## config.mk

```make
export PLATFORM = asap7
export DESIGN_NAME = stack_param_flat
export DESIGN_NICKNAME = d
export VERILOG_FILES = /design/src/rtl/stack_param_if.sv /design/src/rtl/stack_param.sv /design/src/flat_wrapper.sv
export SDC_FILE = /design/constraint.sdc
export NUM_CORES = 1
export LEC_CHECK = 0
export BUFFER_PORTS_ARGS = -buffer_cell BUFx2_ASAP7_75t_R
export CAP_MARGIN = 20
export CORE_ASPECT_RATIO = 1.4
export CORE_MARGIN = 1.2
export CORE_UTILIZATION = 55
export CORNER = BC
export DETAILED_ROUTE_END_ITERATION = 10
export PLACE_DENSITY = 0.86
export SYNTH_ARGS = -nofsm -noshare
export SYNTH_HDL_FRONTEND = slang
export SYNTH_SLANG_ARGS = --single-unit
```

## constraint.sdc

```tcl
# times in ps, capacitances in fF
create_clock -name clk -period 948 [get_ports clk]
set_input_delay 142.2 -clock clk [delete_from_list [all_inputs] [get_ports clk]]
set_output_delay 142.2 -clock clk [all_outputs]
set_load 3 [all_outputs]
```

## src/rtl/stack_param_if.sv

```systemverilog
// Command/result bus between a stack client and the stack_param LIFO.
// Latency: none, this is only a signal bundle.
// Backpressure: none; the client issues one command per cycle and reads results a cycle later.
interface stack_param_if #(
  parameter int WIDTH = 4,
  parameter int DEPTH = 5
);
  localparam int IW = $clog2(DEPTH);
  localparam int CW = $clog2(DEPTH + 1);

  logic [2:0]       command;
  logic [IW-1:0]    index;
  logic [WIDTH-1:0] data_in;
  logic [WIDTH-1:0] data_out;
  logic             out_valid;
  logic             err;
  logic [CW-1:0]    count;
  logic             empty;
  logic             full;

  // Command source side
  modport master (
    output command, index, data_in,
    input  data_out, out_valid, err, count, empty, full
  );

  // Stack side
  modport slave (
    input  command, index, data_in,
    output data_out, out_valid, err, count, empty, full
  );
endinterface

```

## src/rtl/stack_param.sv

```systemverilog
// Parametrised circular LIFO stack with push/pop/get/clear/replace and selectable overflow policy.
// Latency: 1 cycle from command edge to data_out/out_valid/err/count.
// Backpressure: none; illegal commands (pop empty, bad get, push full without overwrite) pulse err.
module stack_param #(
  parameter int WIDTH     = 4,
  parameter int DEPTH     = 5,
  parameter int OVERWRITE = 1
) (
  input  logic          clk,
  input  logic          rst_n,
  stack_param_if.slave  bus
);
  localparam int IW = $clog2(DEPTH);
  localparam int CW = $clog2(DEPTH + 1);

  localparam logic [2:0] CMD_PUSH    = 3'b001;
  localparam logic [2:0] CMD_POP     = 3'b010;
  localparam logic [2:0] CMD_GET     = 3'b011;
  localparam logic [2:0] CMD_CLEAR   = 3'b100;
  localparam logic [2:0] CMD_REPLACE = 3'b101;

  localparam logic [IW-1:0] TOP_MAX = IW'(DEPTH - 1);
  localparam logic [CW-1:0] CNT_MAX = CW'(DEPTH);
  localparam logic [IW:0]   DEP_X   = (IW + 1)'(DEPTH);

  logic [WIDTH-1:0] mem     [DEPTH];
  logic [WIDTH-1:0] mem_nxt [DEPTH];
  logic [IW-1:0]    top, top_nxt, top_inc, top_dec, get_addr;
  logic [IW:0]      get_sum;
  logic [CW-1:0]    count, count_nxt;
  logic [WIDTH-1:0] dout, dout_nxt;
  logic             vld, vld_nxt, err, err_nxt;
  logic             is_empty, is_full, idx_ok;

  assign is_empty = (count == '0);
  assign is_full  = (count == CNT_MAX);
  assign idx_ok   = (CW'(bus.index) < count);

  // Pointer neighbours and GET address, wrapped by explicit compare so any DEPTH works
  always_comb begin
    top_inc = (top == TOP_MAX) ? '0 : top + 1'b1;
    top_dec = (top == '0) ? TOP_MAX : top - 1'b1;
    get_sum = {1'b0, top} + DEP_X - {1'b0, bus.index};
    if (get_sum >= DEP_X) get_addr = IW'(get_sum - DEP_X);
    else                  get_addr = IW'(get_sum);
  end

  // Command decode: next storage, pointer, count and result strobes
  always_comb begin
    mem_nxt   = mem;
    top_nxt   = top;
    count_nxt = count;
    dout_nxt  = dout;
    vld_nxt   = 1'b0;
    err_nxt   = 1'b0;
    case (bus.command)
      CMD_PUSH: begin
        if (!is_full || OVERWRITE != 0) begin
          // When full with overwrite, advancing top lands on the oldest entry
          top_nxt          = top_inc;
          mem_nxt[top_inc] = bus.data_in;
          if (!is_full) count_nxt = count + 1'b1;
        end else begin
          err_nxt = 1'b1;
        end
      end
      CMD_POP: begin
        if (!is_empty) begin
          dout_nxt  = mem[top];
          vld_nxt   = 1'b1;
          top_nxt   = top_dec;
          count_nxt = count - 1'b1;
        end else begin
          err_nxt = 1'b1;
        end
      end
      CMD_GET: begin
        if (idx_ok) begin
          dout_nxt = mem[get_addr];
          vld_nxt  = 1'b1;
        end else begin
          err_nxt = 1'b1;
        end
      end
      CMD_CLEAR: begin
        top_nxt   = '0;
        count_nxt = '0;
      end
      CMD_REPLACE: begin
        if (!is_empty) begin
          dout_nxt      = mem[top];
          vld_nxt       = 1'b1;
          mem_nxt[top]  = bus.data_in;
        end else begin
          // Empty stack: behaves as a plain push, which can never overflow here
          top_nxt          = top_inc;
          mem_nxt[top_inc] = bus.data_in;
          count_nxt        = count + 1'b1;
        end
      end
      default: ;
    endcase
  end

  // State registers; reset clears storage and aborts the command in flight
  always_ff @(posedge clk or negedge rst_n) begin
    if (!rst_n) begin
      for (int i = 0; i < DEPTH; i++) mem[i] <= '0;
      top   <= '0;
      count <= '0;
      dout  <= '0;
      vld   <= 1'b0;
      err   <= 1'b0;
    end else begin
      mem   <= mem_nxt;
      top   <= top_nxt;
      count <= count_nxt;
      dout  <= dout_nxt;
      vld   <= vld_nxt;
      err   <= err_nxt;
    end
  end

  assign bus.data_out  = dout;
  assign bus.out_valid = vld;
  assign bus.err       = err;
  assign bus.count     = count;
  assign bus.empty     = is_empty;
  assign bus.full      = is_full;
endmodule
```

## src/flat_wrapper.sv

```systemverilog
// flat-port wrapper written by rule: the top's interface ports become plain ports
module stack_param_flat 
#(
  parameter int WIDTH     = 4,
  parameter int DEPTH     = 5,
  parameter int OVERWRITE = 1
)
  (clk, rst_n, bus_command, bus_index, bus_data_in, bus_data_out, bus_out_valid, bus_err, bus_count, bus_empty, bus_full);
  stack_param_if #(.WIDTH(WIDTH), .DEPTH(DEPTH)) bus_i ();
  input  logic clk;
  input  logic rst_n;
  input wire logic [$bits(bus_i.command)-1:0] bus_command;
  input wire logic [$bits(bus_i.index)-1:0] bus_index;
  input wire logic [$bits(bus_i.data_in)-1:0] bus_data_in;
  output wire logic [$bits(bus_i.data_out)-1:0] bus_data_out;
  output wire logic [$bits(bus_i.out_valid)-1:0] bus_out_valid;
  output wire logic [$bits(bus_i.err)-1:0] bus_err;
  output wire logic [$bits(bus_i.count)-1:0] bus_count;
  output wire logic [$bits(bus_i.empty)-1:0] bus_empty;
  output wire logic [$bits(bus_i.full)-1:0] bus_full;
  assign bus_i.command = bus_command;
  assign bus_i.index = bus_index;
  assign bus_i.data_in = bus_data_in;
  assign bus_data_out = bus_i.data_out;
  assign bus_out_valid = bus_i.out_valid;
  assign bus_err = bus_i.err;
  assign bus_count = bus_i.count;
  assign bus_empty = bus_i.empty;
  assign bus_full = bus_i.full;
  stack_param #(.WIDTH(WIDTH), .DEPTH(DEPTH), .OVERWRITE(OVERWRITE)) u_core (.clk(clk), .rst_n(rst_n), .bus(bus_i));
endmodule
```

==> results of run 1 <==
where the power goes:
| part | internal (mW) | switching (mW) |
|---|---|---|
| sequential | 0.0860 | 0.0439 |
| combinational | 0.154 | 0.137 |
| clock | 0.0154 | 0.0187 |
| total | 0.256 | 0.200 |
registers in the layout, indices dropped and copies added, names as in the netlist:
| signal | count |
|---|---|
| u_core.top | 3 |
| u_core.bus.data_out | 4 |
| u_core.bus.err | 1 |
| u_core.bus.out_valid | 1 |
| u_core.mem | 20 |
| u_core.bus.count | 3 |
stage by stage:
step	utilization	hold slack, ps
final	0.641	48.6
after global routing	0.641	50.1
after CTS	0.641	48.8
after detailed placement	0.629	48.4
after global placement	0.629	48.0
after floorplan	-	46.9
worst max-delay path, cell delays in order:
cell and delay, ps:
BUFx2 14, XOR2x2 25, OR3x1 32, FAx1 92
INVx1 34, AO21x1 26, AO21x1 18, OA211x2 31
AO33x2 31, OA22x2 17
Yosys cell counts (2+ instances only):
library cell	n
INVx1	30
AOI22x1	3
AO33x2	3
BUFx6f	2
OA21x2	27
NOR2x1	15
DFFASRHQNx1	32
BUFx2	17
OAI21x1	10
XNOR2x2	4
AO22x1	3
XOR2x2	7
MAJx2	2
AO32x1	5
AOI21x1	2
AND3x1	9
NAND3x1	2
OR2x2	11
OA211x2	8
AO21x1	28
NAND2x1	34
AND2x2	9
OR3x1	23
OA22x2	4
OR4x1	3
path summary, 6_finish.rpt:
path	end	slack, ps	cells past startpoint
max in group asynchronous	u_core.mem[12]	807	1
min	u_core.mem[5]	49	2
min in group asynchronous	u_core.bus.count[0]	115	1
max reg2reg	u_core.bus.data_out[3]	519	9
max	u_core.bus.data_out[3]	518	10
min reg2reg	u_core.mem[5]	49	2
cells in the final DEF (no fill, tap or decap), types with 4 or more instances in the layout:
cell type / Yosys / routed
NAND2x1: 34 / 34
DFFASRHQNx1: 32 / 32
TIEHIx1: 1 / 32
INVx1: 30 / 30
AO21x1: 28 / 28
OA21x2: 27 / 27
BUFx2: 17 / 27
OR3x1: 23 / 23
NOR2x1: 15 / 15
OR2x2: 11 / 11
OAI21x1: 10 / 10
AND2x2: 9 / 9
AND3x1: 9 / 9
OA211x2: 8 / 8
XOR2x2: 7 / 7
AO32x1: 5 / 5
XNOR2x2: 4 / 4
OA22x2: 4 / 4
cell families (layout without fill, tap and decap cells):
group,Yosys count,after routing
and+or+nand+nor,108,108
AOI/OAI and AO/OA,96,96
buffers and inverters,50,60
DFF,32,32
xor gates and xnor gates,12,12
adders and majority gates,3,3
other,1,32
routing by layer:
metal  vias to the layer above  global-route usage  routed length (um)  share of wire
M6                           0                   0                   0              0
M4                          20              0.0164                  61          0.084
M7                           -                   0                   0              0
M1                        1081                   -                   -              -
M5                           0              0.0239                  20          0.028
M3                         155               0.184                 405           0.56
M2                        1567               0.156                 240           0.33
area by class of cell:
type / instances / area share
clock buffers: 6 / 0.0143
clock inverters: 2 / 0.00383
inverters: 30 / 0.0313
multi-input cells: 219 / 0.540
flip-flops and latches: 32 / 0.290
well taps: 70 / 0.0487
tie cells: 32 / 0.0334
repair buffers: 22 / 0.0383
==> results.yml, run 1 <==
timing:
  fmax_ghz: 2.32
  max-slew-margin-rel: 0.603
  finalWorstSetupSlack_ps: 518
  worst_pin_slew_ps: 127
  rsz0062_at_grt: "false"
  finClkSkew_ps: 4.17
  fin_setup_tns_ps: 0
  fin_crit_ps: 430
  slew_viol_final: 0
  hold_violations: 0
  finalSetupViolations: 0
  finalCritPeriodShare: 0.454
detailed_routing:
  post-route-drc-count: 0
  via_count: 2823
  wl_per_cell_um: 1.76
  via_per_inst: 6.84
  routed_wl_um: 726
  dr.pass1.iters: 2
  drt_iter0_drc: 85
  route.antenna.remaining_nets: 0
outcome:
  status: "finished clean"
global_route:
  grt_max_degree: 33
  grt_pass1_wl_um: 1200
  gr-usage-all-layers: 0.0792
  grt_overflow: 0
  grt_pass1_vias: 2632
yosys:
  synthAdderAreaFrac: 0.0124
  ys_async_sr_fraction: 1.00
  yosysTopAreaCell: "DFFASRHQNx1"
  seq_area_frac_synth: 0.321
  synth_compound_area_frac: 0.278
  synthFlopType: "DFFASRHQNx1"
  synth_area_leaders: "DFFASRHQNx1 32%, NAND2x1 7.9%, OA21x2 7.3%, AO21x1 6.5%, OR3x1 5.3%"
  synth_comb_area_leader: "compound AO/OA/AOI/OAI gates"
  ys_warn_count: 1
  synthCells: 302
  synth_xor_area_frac: 0.0514
  avgSynthCellArea_um2: 0.125
  syn_area_um2: 37.7
  yosys.area_share.simple: 0.258
  synth_top_area_frac: 0.321
  synthDistinctLibCells: 34
  ys_ff_latch: 32
layout:
  post-route-cell-area_um2: 41.9
  fin_cells: 413
  multi_input_area_um2: 22.6
  areaGrowthSynthToFinish_pct: 11.0
  regArea_um2: 12.1
  n_fill_cell: 380
  drive_above_1_share: 0.309
  nets: 355
  n_antenna_cell: 0
place:
  post-place-ws_ps: 480
  port_buffers: 22
  gp_congestion: 0.500
  place_area_um2: 41.1
  hpwl_um: 575
  dp_cells: 405
setup_path:
  critical_path_arrival_ps: 464
  start_kind: "input port"
  crit_path_end_kind: "flip-flop"
  worstSetupPathType: "input port to flip-flop"
  startpoint: "bus_index[1]"
  rr_startpoint: "u_core.top[1]"
  cp_max_fo: 7
  cp.required_ps: 982
clock_network:
  clock_path_buffers: 2
  cts_hold_buffers: 0
  cts_setup_buffers: 0
  cts_num_sinks: 32
  cts_buffers: 5
  cts_max_level: 2
  ctsRootBufferMaster: "BUFx2"
  path_clk_slew_ps: 22
  cts_resized: 0
  clk_latency_ps: 39
  cts_tree: "built"
pwr:
  finalPower_uw: 456
  power.density_mw_per_mm2: 10900
  p_leak_nw: 22.2
  ir_drop_mv: 1.93
hold_path:
  hold_path_class: "flip-flop to flip-flop"
  min-delay-start: "u_core.mem[5]"
die:
  start_util: 0.578
  die_w_um: 9.40
  ios: 23
  coreArea_um2: 65.3
  core.rowCount: 35
  die_h_um: 12.2
  die-area_um2: 115
flow_run:
  maxCapViolations: 0
No activity file was read; power rests on OpenSTA's default activity.
==> run 2, diff against run 1 <==
Clock period 948 ps to 400 ps, I/O delays scaled along.
==> run 2 against run 1 <==
Compared with the run above:
- non-clock buffer count rose by 3
- flip-flop and latch count did not move
- final cell count rose by 0.73%
- sequential power rose by 120%
- via count barely moved
- register-to-register slack got worse by 430 ps
- critical path type is now flip-flop to flip-flop
- largest power group unchanged
==> results.yml, run 2 (same netlist as run 1, synthesis figures left out) <==
outcome:
  status: "finished clean"
die:
  die-area_um2: 115
  die_w_um: 9.40
  ios: 23
  core.rowCount: 35
  start_util: 0.578
  coreArea_um2: 65.3
  die_h_um: 12.2
detailed_routing:
  post-route-drc-count: 0
  dr.pass1.iters: 4
  via_per_inst: 6.78
  wl_per_cell_um: 1.78
  via_count: 2822
  dr_wl_m4_um: 56
  route.antenna.remaining_nets: 0
  dr_wl_m3_um: 419
  drt_iter0_drc: 82
  wl_m2_um: 244
  routed_wl_um: 742
clock_network:
  cts_resized: 0
  clock_path_buffers: 2
  cts_tree: "built"
  ctsRootBufferMaster: "BUFx2"
  cts_buffers: 5
  cts_setup_buffers: 0
  cts_max_level: 2
  path_clk_slew_ps: 22
  clk_latency_ps: 37
  cts_num_sinks: 32
  cts_hold_buffers: 0
place:
  place_area_um2: 41.4
  port_buffers: 22
  gp_congestion: 0.514
  hpwl_um: 577
  post-place-ws_ps: 68.3
  dp_cells: 408
pwr:
  p_leak_nw: 22.4
  ir_drop_mv: 4.36
  power.density_mw_per_mm2: 25900
setup_path:
  crit_path_end_kind: "flip-flop"
  worstPathCellList: "XOR2x2 -> FAx1 -> BUFx3 -> INVx1 -> AO21x1 -> AO21x1 -> OA211x2 -> AO33x2 -> OA22x2"
  critPathBufInv: 2
  cp.required_ps: 434
  critical_path_arrival_ps: 339
  cp_slowest_cell: "DFFASRHQNx1"
  worstReg2RegEnd: "u_core.bus.data_out[3]"
  critical-path-top-delay-family: "compound AO/OA/AOI/OAI gates"
  regToRegSetupSlack_ps: 94
  rr_startpoint: "u_core.top[2]"
  cp_slowest_stage_delay_ps: 73
  start_kind: "flip-flop"
  crit_path_frequent_cell: "AO21x1"
  worst_r2r_path_depth: 9
  worstSetupPathType: "flip-flop to flip-flop"
  cp_max_fo: 12
layout:
  drive_above_1_share: 0.315
  areaGrowthSynthToFinish_pct: 11.6
  n_antenna_cell: 0
  post-route-cell-area_um2: 42.1
  largest-register: "u_core.mem"
  final_common_cell: "NAND2x1"
  final_cell_mix: "34 x NAND2x1, 32 x DFFASRHQNx1, 32 x TIEHIx1"
  nets: 358
  largest_reg_flops: 20
  fin_cells: 416
timing:
  max-slew-margin-rel: 0.631
  slew_viol_final: 0
  fmax_ghz: 3.27
  worst_pin_slew_ps: 118
  finalSetupViolations: 0
  fin_setup_tns_ps: 0
  whs_ps: 29.6
  hold_violations: 0
  finalCritPeriodShare: 0.764
  finalWorstSetupSlack_ps: 94.4
  rsz0062_at_grt: "false"
  fin_crit_ps: 306
  finClkSkew_ps: 3.02
global_route:
  grt_overflow: 0
  grt_max_degree: 33
  grt_pass1_wl_um: 1200
  gr-usage-all-layers: 0.0800
  grt_pass1_vias: 2653
flow_run:
  maxCapViolations: 0
hold_path:
  hold_path_class: "input port to asynchronous set/reset pin"
-- run 2: cell count changes in the layout (fill, tap and decap cells not counted), sizes merged --
cell	delta
BUF	+4
INV	-1
-- run 2: worst max-delay path by stage --
stage,cells past startpoint,slack (ps),start,endpoint
after floorplan,10,53,bus_index[1],u_core.bus.data_out[0]
after global placement,11,73,bus_index[1],u_core.bus.data_out[0]
after detailed placement,11,68,bus_index[1],u_core.bus.data_out[0]
after CTS,9,95,u_core.top[2],u_core.bus.data_out[3]
after global routing,9,84,u_core.top[2],u_core.bus.data_out[3]
final,9,94,u_core.top[2],u_core.bus.data_out[3]
-- run 2: area by class of cell --
type	count	area [um^2]
clock buffers	7	0.671
clock inverters	1	0.0729
fillers	332	23.2
inverters	30	1.31
multi-input cells	219	22.6
flip-flops and latches	32	12.1
well taps	70	2.04
tie cells	32	1.40
repair buffers	25	1.87
-- run 2: through the flow --
step	power (mW)	util
floorplan	0.942	-
global placement	0.996	0.633
detailed placement	1.01	0.633
CTS	1.09	0.645
global route	1.12	0.645
finish	1.09	0.645
-- run 2: power breakdown --
group | total (mW) | leakage [nW] | internal [mW] | switching, mW
Clock | 0.0801 | 0.538 | 0.0381 | 0.0420
Sequential | 0.285 | 3.81 | 0.204 | 0.0816
Combinational | 0.725 | 18.0 | 0.371 | 0.353
-- run 2: worst register-to-register path, stage by stage (launching register included) --
cell and delay [ps]:
DFFASRHQNx1 73, XOR2x2 38, FAx1 34, BUFx3 21, INVx1 17, AO21x1 21
AO21x1 18, OA211x2 31, AO33x2 31, OA22x2 18
-- run 2: per-layer routing --
| metal | up-vias | global-route usage | part of all wire |
|---|---|---|---|
| M1 | 1086 | - | - |
| M2 | 1545 | 0.160 | 0.33 |
| M3 | 173 | 0.185 | 0.56 |
| M4 | 18 | 0.0135 | 0.075 |
| M5 | 0 | 0.0257 | 0.030 |
| M6 | 0 | 0 | 0 |
| M7 | - | 0 | 0 |
==> run 3, diff against run 2 <==
Settings changed: PLACE_DENSITY 0.86 to 0.89.
Clock period 400 ps to 260 ps, I/O delays scaled along.
==> run 3 against run 2 <==
Compared with the run above:
- the run now ends with negative setup slack unresolved
- final cell count grew 6.7%
- routed wire length is 5.5% higher
- total power up 76%
- via count grew 6.2%
- utilization is 4.4 points higher
- fmax grew 10%
- non-clock buffer count is 27 higher
- flip-flop and latch count is the same
- setup slack got worse by 110 ps
- clock-buffer cell count unchanged
- die area stayed put
- hold slack got worse by 20 ps
==> results.yml, run 3 (same netlist as run 1, synthesis figures left out) <==
outcome:
  status: "finished, violations left"
  violations: "negative setup slack"
global_route:
  grt_max_degree: 33
  grt_overflow: 0
  grt_pass1_vias: 2795
  grt_pass1_wl_um: 1280
  gr-usage-all-layers: 0.0846
timing:
  rsz0062_at_grt: "true"
  finClkSkew_ps: 2.94
  fin_crit_ps: 277
  max-slew-margin-rel: 0.633
  slew_viol_final: 0
  finalWorstSetupSlack_ps: -17.5
  finalSetupViolations: 4
  worst_pin_slew_ps: 118
  finalCritPeriodShare: 1.07
  whs_ps: 10.0
  hold_violations: 0
  fmax_ghz: 3.60
layout:
  final_cell_mix: "32 x NAND2x1, 32 x DFFASRHQNx1, 32 x TIEHIx1"
  largest-register: "u_core.mem"
  drive_above_1_share: 0.372
  largest_reg_flops: 20
  nets: 386
  fin_cells: 444
  areaGrowthSynthToFinish_pct: 19.3
  n_antenna_cell: 0
  n_fill_cell: 348
clock_network:
  cts_hold_buffers: 0
  cts_buffers: 5
  cts_tree: "built"
  clock_path_buffers: 2
  cts_num_sinks: 32
  path_clk_slew_ps: 22
  cts_max_level: 2
  clk_latency_ps: 38
  ctsRootBufferMaster: "BUFx2"
place:
  gp_congestion: 0.525
  hpwl_um: 592
  dp_cells: 429
  port_buffers: 22
setup_path:
  worstSetupPathType: "flip-flop to flip-flop"
  cp_max_fo: 3
  crit_path_end_kind: "flip-flop"
  start_kind: "flip-flop"
  critical_path_arrival_ps: 312
  cp.required_ps: 295
die:
  core.rowCount: 35
  ios: 23
  die_h_um: 12.2
  die-area_um2: 115
  die_w_um: 9.40
  start_util: 0.578
  coreArea_um2: 65.3
detailed_routing:
  via_count: 2997
  routed_wl_um: 783
  dr.pass1.iters: 4
  route.antenna.remaining_nets: 0
  drt_iter0_drc: 55
  wl_per_cell_um: 1.76
  post-route-drc-count: 0
  via_per_inst: 6.75
pwr:
  ir_drop_mv: 6.88
  p_leak_nw: 25.0
  finalPower_mw: 1.92
  power.density_mw_per_mm2: 42600
flow_run:
  maxCapViolations: 0
hold_path:
  hold_path_class: "input port to asynchronous set/reset pin"
run 3: changes by cell type in the layout (fill, tap and decap cells not counted), sizes merged:
cell   previous run  this run
BUF              32        59
XNOR2             5         6
run 3: where the power goes:
| group | switching [mW] | total (mW) | internal (mW) |
|---|---|---|---|
| Combinational | 0.630 | 1.38 | 0.746 |
| Sequential | 0.104 | 0.417 | 0.313 |
| Clock | 0.0650 | 0.124 | 0.0586 |
| Total | 0.799 | 1.92 | 1.12 |
run 3: final timing paths:
kind                                          end      startpoint  slack, ps  cells after the start
setup / recovery           u_core.bus.data_out[0]   u_core.top[1]        -17                     10
hold / removal                      u_core.top[0]           rst_n         10                      1
setup reg to reg           u_core.bus.data_out[0]   u_core.top[1]        -17                     10
hold reg to reg                     u_core.mem[5]   u_core.mem[5]         49                      2
max in group asynchronous          u_core.mem[12]           rst_n        218                      1
min in group clk              u_core.bus.count[2]  bus_command[2]         16                      2
run 3: layer usage:
metal | global-route usage | wire length [um] | vias to the layer above
M5 | 0.0267 | 23 | 0
M7 | 0 | 0 | -
M1 | - | - | 1141
M2 | 0.170 | 252 | 1643
M6 | 0 | 0 | 0
M4 | 0.0153 | 62 | 16
M3 | 0.194 | 445 | 197
run 3: layout make-up:
type / count / area (um^2) / area share
multi-input cells: 220 / 22.9 / 0.509
flip-flops and latches: 32 / 12.1 / 0.269
repair buffers: 52 / 4.46 / 0.0991
well taps: 70 / 2.04 / 0.0453
tie cells: 32 / 1.40 / 0.0311
inverters: 30 / 1.31 / 0.0291
clock buffers: 7 / 0.671 / 0.0149
clock inverters: 1 / 0.0729 / 0.00162
run 3: what timing repair did:
| action | 4_1_cts | 5_1_grt |
|---|---|---|
| pin swaps | 9 | 6 |
| setup buffers | 5 | 1 |
| gates resized for setup | 1 | 3 |
| cloned | 1 | 0 |
| endpoints found under the setup margin | 4 | 4 |
run 3: through the flow:
stage	cell area [um^2]	worst slack, ps	TNS [ps]	util
2_1_floorplan	39.1	-71.3	-270	-
6_report	45.0	-17.5	-60.2	0.689
5_1_grt	45.0	-21.8	-78.4	0.689
4_1_cts	44.7	-18.9	-67.9	0.684
3_3_place_gp	43.3	-37.4	-136	0.663
3_5_place_dp	43.3	-41.8	-156	0.663
run 3: critical path, stage by stage (launching register included):
cell and delay, ps:
DFFASRHQNx1 47, XOR2x2 23, OR3x1 26, FAx1 24
XNOR2x2 31, BUFx3 14, AND3x1 13, AO21x1 18
OA211x2 29, AO33x2 30, OA22x2 18
